[config.mk]
export PLATFORM = ihp-sg13g2
export DESIGN_NAME = xbar_sched
export DESIGN_NICKNAME = d
export VERILOG_FILES = /design/src/rtl/xbar_sched.sv
export SDC_FILE = /design/constraint.sdc
export NUM_CORES = 1
export LEC_CHECK = 0
export BUFFER_PORTS_ARGS = -buffer_cell sg13g2_buf_4
export CAP_MARGIN = 20
export CELL_PAD_IN_SITES_DETAIL_PLACEMENT = 1
export CELL_PAD_IN_SITES_GLOBAL_PLACEMENT = 2
export CORE_MARGIN = 25
export CORE_UTILIZATION = 40
export CTS_BUF_LIST = sg13g2_buf_2
export DETAILED_ROUTE_END_ITERATION = 10
export GPL_TIMING_DRIVEN = 0
export MAX_ROUTING_LAYER = Metal4
export PLACE_DENSITY_LB_ADDON = 0.1
export SYNTH_ARGS = -nofsm -noshare
export SYNTH_HDL_FRONTEND = slang
export SYNTH_SLANG_ARGS = --single-unit
export TNS_END_PERCENT = 10
[constraint.sdc]
create_clock -name clk -period 2.1 [get_ports clk]
set_input_delay 0 -clock clk [delete_from_list [all_inputs] [get_ports clk]]
set_output_delay 0 -clock clk [all_outputs]
set_load 0.02 [all_outputs]
[src/rtl/xbar_sched.sv]
// xbar_sched: per-output round-robin connection scheduler for the switch crossbar.
// Each output holds one input connected for a whole packet, then takes one bubble
// cycle before it grants again. A per-output watchdog frees a connection whose
// input has stopped sending beats.
//
// Per-output FSM
//   state   | meaning
//   --------+---------------------------------------------------------------
//   ST_IDLE | output free; arbitrating among requesters addressed to it
//   ST_BUSY | output holds xbar_arbit[o]; waiting for last beat or timeout
module xbar_sched #(
    parameter int XBAR_INPUT    = 4,
    parameter int XBAR_INPUT_L2 = $clog2(XBAR_INPUT),
    parameter int TMO_CYCLES    = 1024,
    parameter int TMO_W         = $clog2(TMO_CYCLES + 1)
) (
    input  logic                                       clk,
    input  logic                                       rstn,
    input  logic [XBAR_INPUT-1:0]                      req_valid,
    input  logic [XBAR_INPUT-1:0][XBAR_INPUT_L2-1:0]   req_dst,
    input  logic [XBAR_INPUT-1:0]                      beat_valid,
    input  logic [XBAR_INPUT-1:0]                      beat_last,
    input  logic [XBAR_INPUT-1:0]                      out_ready,
    output logic [XBAR_INPUT-1:0]                      in_gnt,
    output logic [XBAR_INPUT-1:0]                      in_ready,
    output logic [XBAR_INPUT-1:0][XBAR_INPUT_L2-1:0]   xbar_arbit,
    output logic [XBAR_INPUT-1:0]                      out_busy,
    output logic [XBAR_INPUT-1:0]                      out_valid,
    output logic [XBAR_INPUT-1:0]                      tmo_pulse
);

    typedef enum logic {
        ST_IDLE = 1'b0,
        ST_BUSY = 1'b1
    } state_t;

    state_t                                    state_q [XBAR_INPUT];
    logic [XBAR_INPUT-1:0][XBAR_INPUT_L2-1:0]  ptr_q;
    logic [XBAR_INPUT-1:0][TMO_W-1:0]          wdog_q;

    logic [XBAR_INPUT-1:0]                     acc;
    logic [XBAR_INPUT-1:0]                     rel_norm;
    logic [XBAR_INPUT-1:0]                     rel_tmo;
    logic [XBAR_INPUT-1:0]                     gnt_found;
    logic [XBAR_INPUT-1:0][XBAR_INPUT_L2-1:0]  gnt_pick;
    logic [XBAR_INPUT-1:0]                     gnt_mask;
    logic [XBAR_INPUT-1:0]                     rel_mask;

    // Beat handshake: an input's beat is accepted when the output it holds is ready.
    always_comb begin
        in_ready = '0;
        for (int o = 0; o < XBAR_INPUT; o++) begin
            if (out_busy[o] && in_gnt[xbar_arbit[o]] && beat_valid[xbar_arbit[o]] && out_ready[o]) begin
                in_ready[xbar_arbit[o]] = 1'b1;
            end
        end
    end

    // Per-output view of the held connection: beat present, beat accepted, release causes.
    always_comb begin
        out_valid = '0;
        acc       = '0;
        rel_norm  = '0;
        rel_tmo   = '0;
        for (int o = 0; o < XBAR_INPUT; o++) begin
            out_valid[o] = out_busy[o] & beat_valid[xbar_arbit[o]];
            acc[o]       = out_busy[o] & in_ready[xbar_arbit[o]];
            rel_norm[o]  = acc[o] & beat_last[xbar_arbit[o]];
            // A last beat landing on the final watchdog cycle wins: acc masks the timeout.
            rel_tmo[o]   = out_busy[o] & ~acc[o] & (wdog_q[o] == TMO_W'(TMO_CYCLES - 1));
        end
    end

    // Round-robin pick per output: first eligible requester at or after ptr, wrapping.
    always_comb begin
        logic [XBAR_INPUT_L2-1:0] cand;
        int                       idx;
        cand      = '0;
        idx       = 0;
        gnt_found = '0;
        gnt_pick  = '0;
        for (int o = 0; o < XBAR_INPUT; o++) begin
            for (int k = 0; k < XBAR_INPUT; k++) begin
                idx  = (int'(ptr_q[o]) + k) % XBAR_INPUT;
                cand = XBAR_INPUT_L2'(idx);
                if (!gnt_found[o] && req_valid[cand] && !in_gnt[cand] &&
                    (req_dst[cand] == XBAR_INPUT_L2'(o))) begin
                    gnt_found[o] = 1'b1;
                    gnt_pick[o]  = cand;
                end
            end
        end
    end

    // Input-side grant bookkeeping: inputs gained by IDLE outputs, inputs freed by releases.
    always_comb begin
        gnt_mask = '0;
        rel_mask = '0;
        for (int o = 0; o < XBAR_INPUT; o++) begin
            if (state_q[o] == ST_IDLE && gnt_found[o]) begin
                gnt_mask[gnt_pick[o]] = 1'b1;
            end
            if (rel_norm[o] || rel_tmo[o]) begin
                rel_mask[xbar_arbit[o]] = 1'b1;
            end
        end
    end

    // Output FSMs, RR pointers, watchdogs and all registered outputs.
    always_ff @(posedge clk or negedge rstn) begin
        if (!rstn) begin
            for (int o = 0; o < XBAR_INPUT; o++) begin
                state_q[o] <= ST_IDLE;
            end
            ptr_q      <= '0;
            wdog_q     <= '0;
            in_gnt     <= '0;
            out_busy   <= '0;
            xbar_arbit <= '0;
            tmo_pulse  <= '0;
        end else begin
            in_gnt    <= (in_gnt & ~rel_mask) | gnt_mask;
            tmo_pulse <= rel_tmo;
            for (int o = 0; o < XBAR_INPUT; o++) begin
                case (state_q[o])
                    ST_IDLE: begin
                        if (gnt_found[o]) begin
                            state_q[o]    <= ST_BUSY;
                            out_busy[o]   <= 1'b1;
                            xbar_arbit[o] <= gnt_pick[o];
                            ptr_q[o]      <= (gnt_pick[o] == XBAR_INPUT_L2'(XBAR_INPUT - 1)) ?
                                             '0 : gnt_pick[o] + XBAR_INPUT_L2'(1);
                            wdog_q[o]     <= '0;
                        end
                    end
                    ST_BUSY: begin
                        if (rel_norm[o] || rel_tmo[o]) begin
                            // xbar_arbit[o] deliberately keeps the last select
                            state_q[o]  <= ST_IDLE;
                            out_busy[o] <= 1'b0;
                        end else if (acc[o]) begin
                            wdog_q[o] <= '0;
                        end else if (wdog_q[o] != TMO_W'(TMO_CYCLES)) begin
                            wdog_q[o] <= wdog_q[o] + TMO_W'(1);
                        end
                    end
                    default: begin
                        state_q[o]  <= ST_IDLE;
                        out_busy[o] <= 1'b0;
                    end
                endcase
            end
        end
    end

endmodule

==> metrics, run 1 <==
Flop pwr share 51.6%; Clk Latency, worst-skew pair 0.39 ns; synth warn 1; Syn Std Cell Area about 11000 sq um; Tcrit/Tclk final 96.56%; Setup CP Type register to register; final hold viol count 0; Final Power 5.465 mW; fin. max-slew vios 0; critical path fanouts, max 8; max-cap viol count 0; Avg Inst Size Synth between 10 and 15 sq um; P&R area growth vs syn 15.22%; Final min period approximately 2.0 ns; sequential cell area fraction in the yosys report 35.38%; # H-tree levels 4; HP Class input port to async pin; total net switching power 1.742 mW; GR Util All Layers 11.42%; drt total wl 27670 microns; DRC viols 0; die area 45030 sq um; status finished with violations; Max VDD drop around 5600 uV; WP data required 2.36 ns; Int Power 3.722 mW; R2R Setup Slk 0.07 ns; FP Rows 42; clock buffer depth 2; final worst slack 0.07217 ns; Antenna Cells 0; Worst Skew 0.02582 ns; final setup vio count 0; failing checks fanout limit; via count 5994; top area cells in the synthesized netlist dfrbpq_1 35%, o21ai_1 5.3%, a21o_1 4.3%; WL Metal3 ~12000 microns; CTS tree done; DR WL/cell between 30 and 40 microns; Die Ht 212.2 microns; Final Instance Area approximately 12000 sq um; leakage 823.0 nW; post-synth top area share 35.38%; vias in the first global route 6217; Cell Count, Final, Fillers Out 889; Max-slew headroom 83.64%; num tapcells 0; PD cells 450.7 nW/um^2; Initial DRC Count 328; Crit. End Element register; Vias/cell 6.742; Sw Share 31.87%; core footprint approximately 26000 sq um; cell taking the most area after synthesis dfrbpq_1; register bit count reported by yosys 76; # IOs 54; DR pass1 iterations 5; first-pass GRT wire length 43190 microns; Syn Nets 779; CTS Sinks 76; DP Wirelength about 22000 microns; Congestion Overflow GR 0; CP startpoint kind register; Syn Inst Count between 700 and 800; share of post-route cells with drive strength above 1 17.10%; clk slew on worst S/H paths 0.07 ns; max-fanout violation count 1; die width 212.2 microns; dpl cells 831; Post-synth top flop dfrbpq_1; Yosys cell types 40; pin count of the biggest net entering global routing 17; most frequent cells in the layout 68 x buf_1, 68 x dfrbpq_1, 61 x buf_4, 61 x o21ai_1, 60 x nand2_1; Num CTS Buffers 17; slew of the pin with the lowest slew margin 0.4102 ns; cell area after placement 11420 sq um; DR WL Metal4 roughly 740 microns; GPL Wtd Cong 0.6327; max frequency 493.1 MHz; remaining antenna violation count 0; # nets final 913; Metal2 wire length between 15000 and 20000 microns; arrival time of the worst setup path 2.29 ns; Root Driver buf_2; clock network fraction of design power 9.4%; initial antenna violation count 0; pre-CTS WS -0.4191 ns; buffers added on ports 46; Comb pwr share 39.0%; Initial Util 40.98%
[cell type report]
cell class	instances	area, sq um
Buffer	51	618.7
Clock buffer	17	154.2
Clock inverter	4	21.77
Fill cell	1859	13560
Inverter	58	326.6
Multi-Input combinational cell	568	5931
Sequential cell	76	3738
Timing Repair Buffer	115	1335
[critical path, stage by stage (launching register included)]
cell and delay (ns):
dfrbpq_2 0.21, buf_8 0.07, buf_4 0.12, nand4_1 0.14
nand4_1 0.15, nand4_1 0.21, and2_1 0.15, mux2_2 0.18
o21ai_1 0.19, buf_2 0.13, buf_2 0.09, buf_8 0.09
o21ai_1 0.06, a21o_1 0.13
[final timing paths]
| path | end | from | depth (start not counted) |
|---|---|---|---|
| setup / recovery | wdog_q[19] | xbar_arbit[7] | 13 |
| hold / removal | wdog_q[42] | rstn | 2 |
| setup reg to reg | wdog_q[19] | xbar_arbit[7] | 13 |
| hold reg to reg | wdog_q[25] | wdog_q[25] | 2 |
| max in group asynchronous | wdog_q[17] | rstn | 4 |
| min in group clk | in_gnt[2] | beat_last[2] | 6 |
[cell usage after synthesis (4+ instances only)]
library cell / count
buf_1: 26
and4_1: 7
a21o_1: 36
mux2_1: 15
or3_1: 4
and3_1: 10
xnor2_1: 6
nand2_1: 60
and2_1: 25
inv_1: 55
or2_1: 16
nor2b_1: 19
nand2b_1: 25
mux4_1: 7
nor2_1: 49
nor3_1: 35
dfrbpq_1: 76
a22oi_1: 17
nand3b_1: 8
nor4_1: 22
nand4_1: 34
o21ai_1: 61
xor2_1: 6
nand3_1: 38
buf_2: 10
buf_8: 6
buf_4: 7
a221oi_1: 6
a21oi_1: 47
[flip-flops by register name, indices dropped and copies added (netlist names)]
| register | count |
|---|---|
| state_q | 4 |
| in_gnt | 4 |
| wdog_q | 44 |
| out_busy | 4 |
| ptr_q | 8 |
| tmo_pulse | 4 |
| xbar_arbit | 8 |
[metal layers]
layer / vias up / part of all wire, % / track usage, %
Metal2: 2868 / 54 / 21.13
Metal5: - / 0 / -
Metal1: 3005 / - / -
Metal4: 0 / 2.7 / 0.1657
Metal3: 121 / 43 / 12.63
[power groups by stage]
| stage | clock network [mW] | logic (mW) | registers (mW) |
|---|---|---|---|
| final | 0.516 | 2.13 | 2.82 |
| after global routing | 0.590 | 2.34 | 2.86 |
| after CTS | 0.529 | 2.06 | 2.82 |
| after detailed placement | 0 | 1.99 | 2.85 |
| after global placement | 0 | 1.87 | 2.83 |
| after floorplan | 0 | 1.33 | 2.81 |
[cell families (layout without fill, tap and decap cells)]
kind of cell,after synthesis,count (layout),synth area share (%)
AO/OA/AOI/OAI,170,170,16.65
XOR/XNOR,12,12,1.655
buffers and inverters,109,245,8.914
flip-flops,76,76,35.38
multiplexers,22,22,5.121
AND/OR/NAND/NOR,364,364,32.28
[repair_timing]
item / CTS / global route
endpoints found under the setup margin: 45 / 47
resized for setup: 28 / 31
hold endpoints to repair: 0 / 1
pin swaps: 9 / 17
hold buffers: 0 / 1
setup buffers: 21 / 18
[stage by stage]
| stage | hold slack, ns | utilization [%] | TNS (ns) |
|---|---|---|---|
| 2_1_floorplan | 0.09701 | - | 0 |
| 3_3_place_gp | 0.2349 | 43.58 | -0.3236 |
| 3_5_place_dp | 0.2355 | 44.48 | -7.925 |
| 4_1_cts | 0.004082 | 46.08 | 0 |
| 5_1_grt | 0.01507 | 47.22 | -0.02616 |
| 6_report | 0.06714 | 47.22 | 0 |
Power figures use the tool's default switching activity.
==> run 2: changes to the inputs <==
--- a/config.mk
+++ b/config.mk
@@ -9,7 +9,6 @@
 export CAP_MARGIN = 20
 export CELL_PAD_IN_SITES_DETAIL_PLACEMENT = 1
 export CELL_PAD_IN_SITES_GLOBAL_PLACEMENT = 2
-export CORE_MARGIN = 25
 export CORE_UTILIZATION = 40
 export CTS_BUF_LIST = sg13g2_buf_2
 export DETAILED_ROUTE_END_ITERATION = 10
==> run 2 against run 1 <==
Net effect: largest cell class unchanged; setup slack better by 0.0035 ns; wire length shrank 2.8%; the flow still finishes with violations (fanout limit); hold slack lost 0.0015 ns; non-clock buffer count down 5; flip-flop and latch count stayed put; via count is 0.13% lower; global-route usage is 1.4 points higher; die area decreased by 14%; critical endpoint unchanged; cell area decreased by 0.46%; sequential share of layout area rose by 0.14 points.
==> metrics, run 2 (synthesized netlist as in run 1, its figures left out) <==
Crit. End Element register; critical path's largest stage delay 0.22 ns (about the same); DR WL Metal4 901 microns (+22%); DR WL/cell 30.42 microns (-2.3%); setup total negative slack 0 ns (unchanged); drt total wl 26890 microns (-2.8%); crit-path cells buf_8, buf_4, nand4_1, nand4_1, buf_2, nand4_1, and2_1, mux2_2, o21ai_1, buf_2, buf_2, buf_8, o21ai_1, a21o_1; Final min period 2.024 ns (-0.003543 ns); slew of the pin with the lowest slew margin 0.4598 ns (+0.04953 ns); die width 197.2 microns (-7.1%); reg2reg start xbar_arbit[7]; WHS Path Cells 6; # nets final 908 (-0.55%); die area 38890 sq um (-14%); Flop pwr share 52.0% (+0.4 points); biggest registers after layout wdog_q (44), ptr_q (8), xbar_arbit (8); arrival time of the worst setup path 2.28 ns (about the same); num tapcells 0 (unchanged); # IOs 54 (unchanged); DR pass1 iterations 4 (-1); most frequent cells in the layout 68 x dfrbpq_1, 63 x buf_1, 63 x buf_4; final hold slack 0.06564 ns (-0.001499 ns); Max-slew headroom 81.66% (-2.0 points); Final Instance Area 12070 sq um (-0.46%); max-fanout violation count 1 (unchanged); leakage 823.5 nW (about the same); DRC viols 0 (unchanged); status finished with violations; share of post-route cells with drive strength above 1 17.19% (+0.097 points); WP data required 2.35 ns (about the same); core footprint 25680 sq um (unchanged); buffers added on ports 46 (unchanged); pre-CTS WS -0.4069 ns (+0.01219 ns); Hold Crit Endpoint in_gnt[2]; max frequency 494.0 MHz (+0.18%); CTS Sinks 76 (unchanged); first-pass GRT wire length 41650 microns (-3.5%); CTS tree done; R2R Setup Slk 0.08 ns (about the same); Sw Share 31.84% (about the same); # fillers 1863 (+0.22%); FP Rows 42 (unchanged); via count 5986 (-0.13%); r2r endpoint wdog_q[19]; Initial Util 40.98% (unchanged); pin count of the biggest net entering global routing 17 (unchanged); Initial DRC Count 365 (+11%); failing checks fanout limit; Congestion Overflow GR 0 (unchanged); initial antenna violation count 0 (unchanged); clock buffer depth 2 (unchanged); CP startpoint kind register; Antenna Cells 0 (unchanged); Buf+Inv Stages, Crit Path 6 (+1); fin. max-slew vios 0 (unchanged); critical path fanouts, max 8 (unchanged); Clk Latency, worst-skew pair 0.36 ns (-0.03 ns); unrepaired setup endpoints after global routing true; P&R area growth vs syn 14.69%; max-cap viol count 0 (unchanged); Die Ht 197.2 microns (-7.1%); number of flip-flops under the largest register name 44 (unchanged); DP Wirelength 20900 microns (-3.7%); total net switching power 1.725 mW (-1.0%); vias in the first global route 6161 (-0.90%); Comb pwr share 38.6% (-0.4 points); commonest non-fill, non-tap cell in the layout dfrbpq_1; CP max-delay cell dfrbpq_2; clock network fraction of design power 9.5% (about the same); Int Power 3.690 mW (-0.86%); Num CTS Buffers 17 (unchanged); Worst Skew 0.008888 ns (-0.01693 ns); cell area after placement 11430 sq um (about the same); Setup CP Type register to register; clk slew on worst S/H paths 0.07 ns (about the same); final hold viol count 0 (unchanged); Tcrit/Tclk final 96.39% (-0.17 points); hold_sp beat_last[2]; Top reg by flops wdog_q; GPL Wtd Cong 0.5723 (-9.5%); # H-tree levels 4 (unchanged); final setup vio count 0 (unchanged); final worst slack 0.07571 ns (+0.003543 ns); Vias/cell 6.771 (+0.43%); Max VDD drop 7962 uV (+42%); HP Class input port to register; remaining antenna violation count 0 (unchanged); kind of cell adding the most delay to the critical path buffers and inverters; GR Util All Layers 12.78% (+1.4 points); PD cells 448.7 nW/um^2 (-0.45%); reg2reg path depth 14 (+1); Root Driver buf_2; Metal2 wire length 14300 microns (-5.1%); WL Metal3 11690 microns (-1.4%)
## run 2: cell count changes in the layout (fill, tap and decap cells not counted), moves of 2 or more
cell,before,now
buf_1,68,63
buf_8,11,7
a21oi_1,44,41
a21oi_2,5,8
buf_4,61,63
nor2_1,45,47
nor2_2,4,2
## run 2: per-layer routing
layer   part of all wire (%)  global-route usage (%)
Metal2                    53                   23.45
Metal3                    43                   14.29
Metal4                   3.4                  0.1596
Metal5                     0                       -
## run 2: how the worst max path moves through the flow
stage                        from         end  slack [ns]  cells after the start
global route        xbar_arbit[4]  wdog_q[43]       -0.03                     14
detailed placement    out_busy[2]  wdog_q[43]       -0.41                     12
finish              xbar_arbit[7]  wdog_q[19]        0.08                     14
floorplan           xbar_arbit[6]  wdog_q[37]        0.40                     10
CTS                 xbar_arbit[7]  wdog_q[19]       -0.01                     13
global placement        in_gnt[0]  wdog_q[34]       -0.02                     10
## run 2: stage by stage
step           util [%]  power, mW  std cells
2_1_floorplan         -      4.137        753
3_3_place_gp      43.58      4.689        799
3_5_place_dp      44.51      4.814        832
4_1_cts           45.87      5.356        866
5_1_grt           47.00      5.722        884
6_report          47.00      5.416        884
## run 2: layout make-up
cell class	instances	area, sq um	share of cell area, %
buffer	51	620.5	5.141
clock buffer	17	154.2	1.278
clock inverter	4	21.77	0.1804
inverter	58	326.6	2.706
multi-input combinational	568	5951	49.31
sequential	76	3738	30.97
timing repair buffer	110	1257	10.42
## run 2: repair_timing
action | in CTS | in global routing
gates resized for setup | 27 | 27
hold endpoints to repair | 0 | 2
pin swaps | 6 | 14
setup endpoints to repair | 42 | 46
hold buffers | 0 | 2
gates cloned | 0 | 0
setup buffers | 13 | 16
## run 2: tightest hold or removal path, cell delays in order
cell and delay (ns):
buf_4 0.10, nand2_1 0.06, o21ai_1 0.04, nand2_1 0.05, nand3_1 0.08, o21ai_1 0.07
## run 2: power groups by stage
stage | logic, mW | clock network, mW | registers [mW]
2_1_floorplan | 1.33 | 0 | 2.81
3_3_place_gp | 1.86 | 0 | 2.83
3_5_place_dp | 1.98 | 0 | 2.84
4_1_cts | 2.03 | 0.527 | 2.80
5_1_grt | 2.28 | 0.590 | 2.85
6_report | 2.09 | 0.512 | 2.81
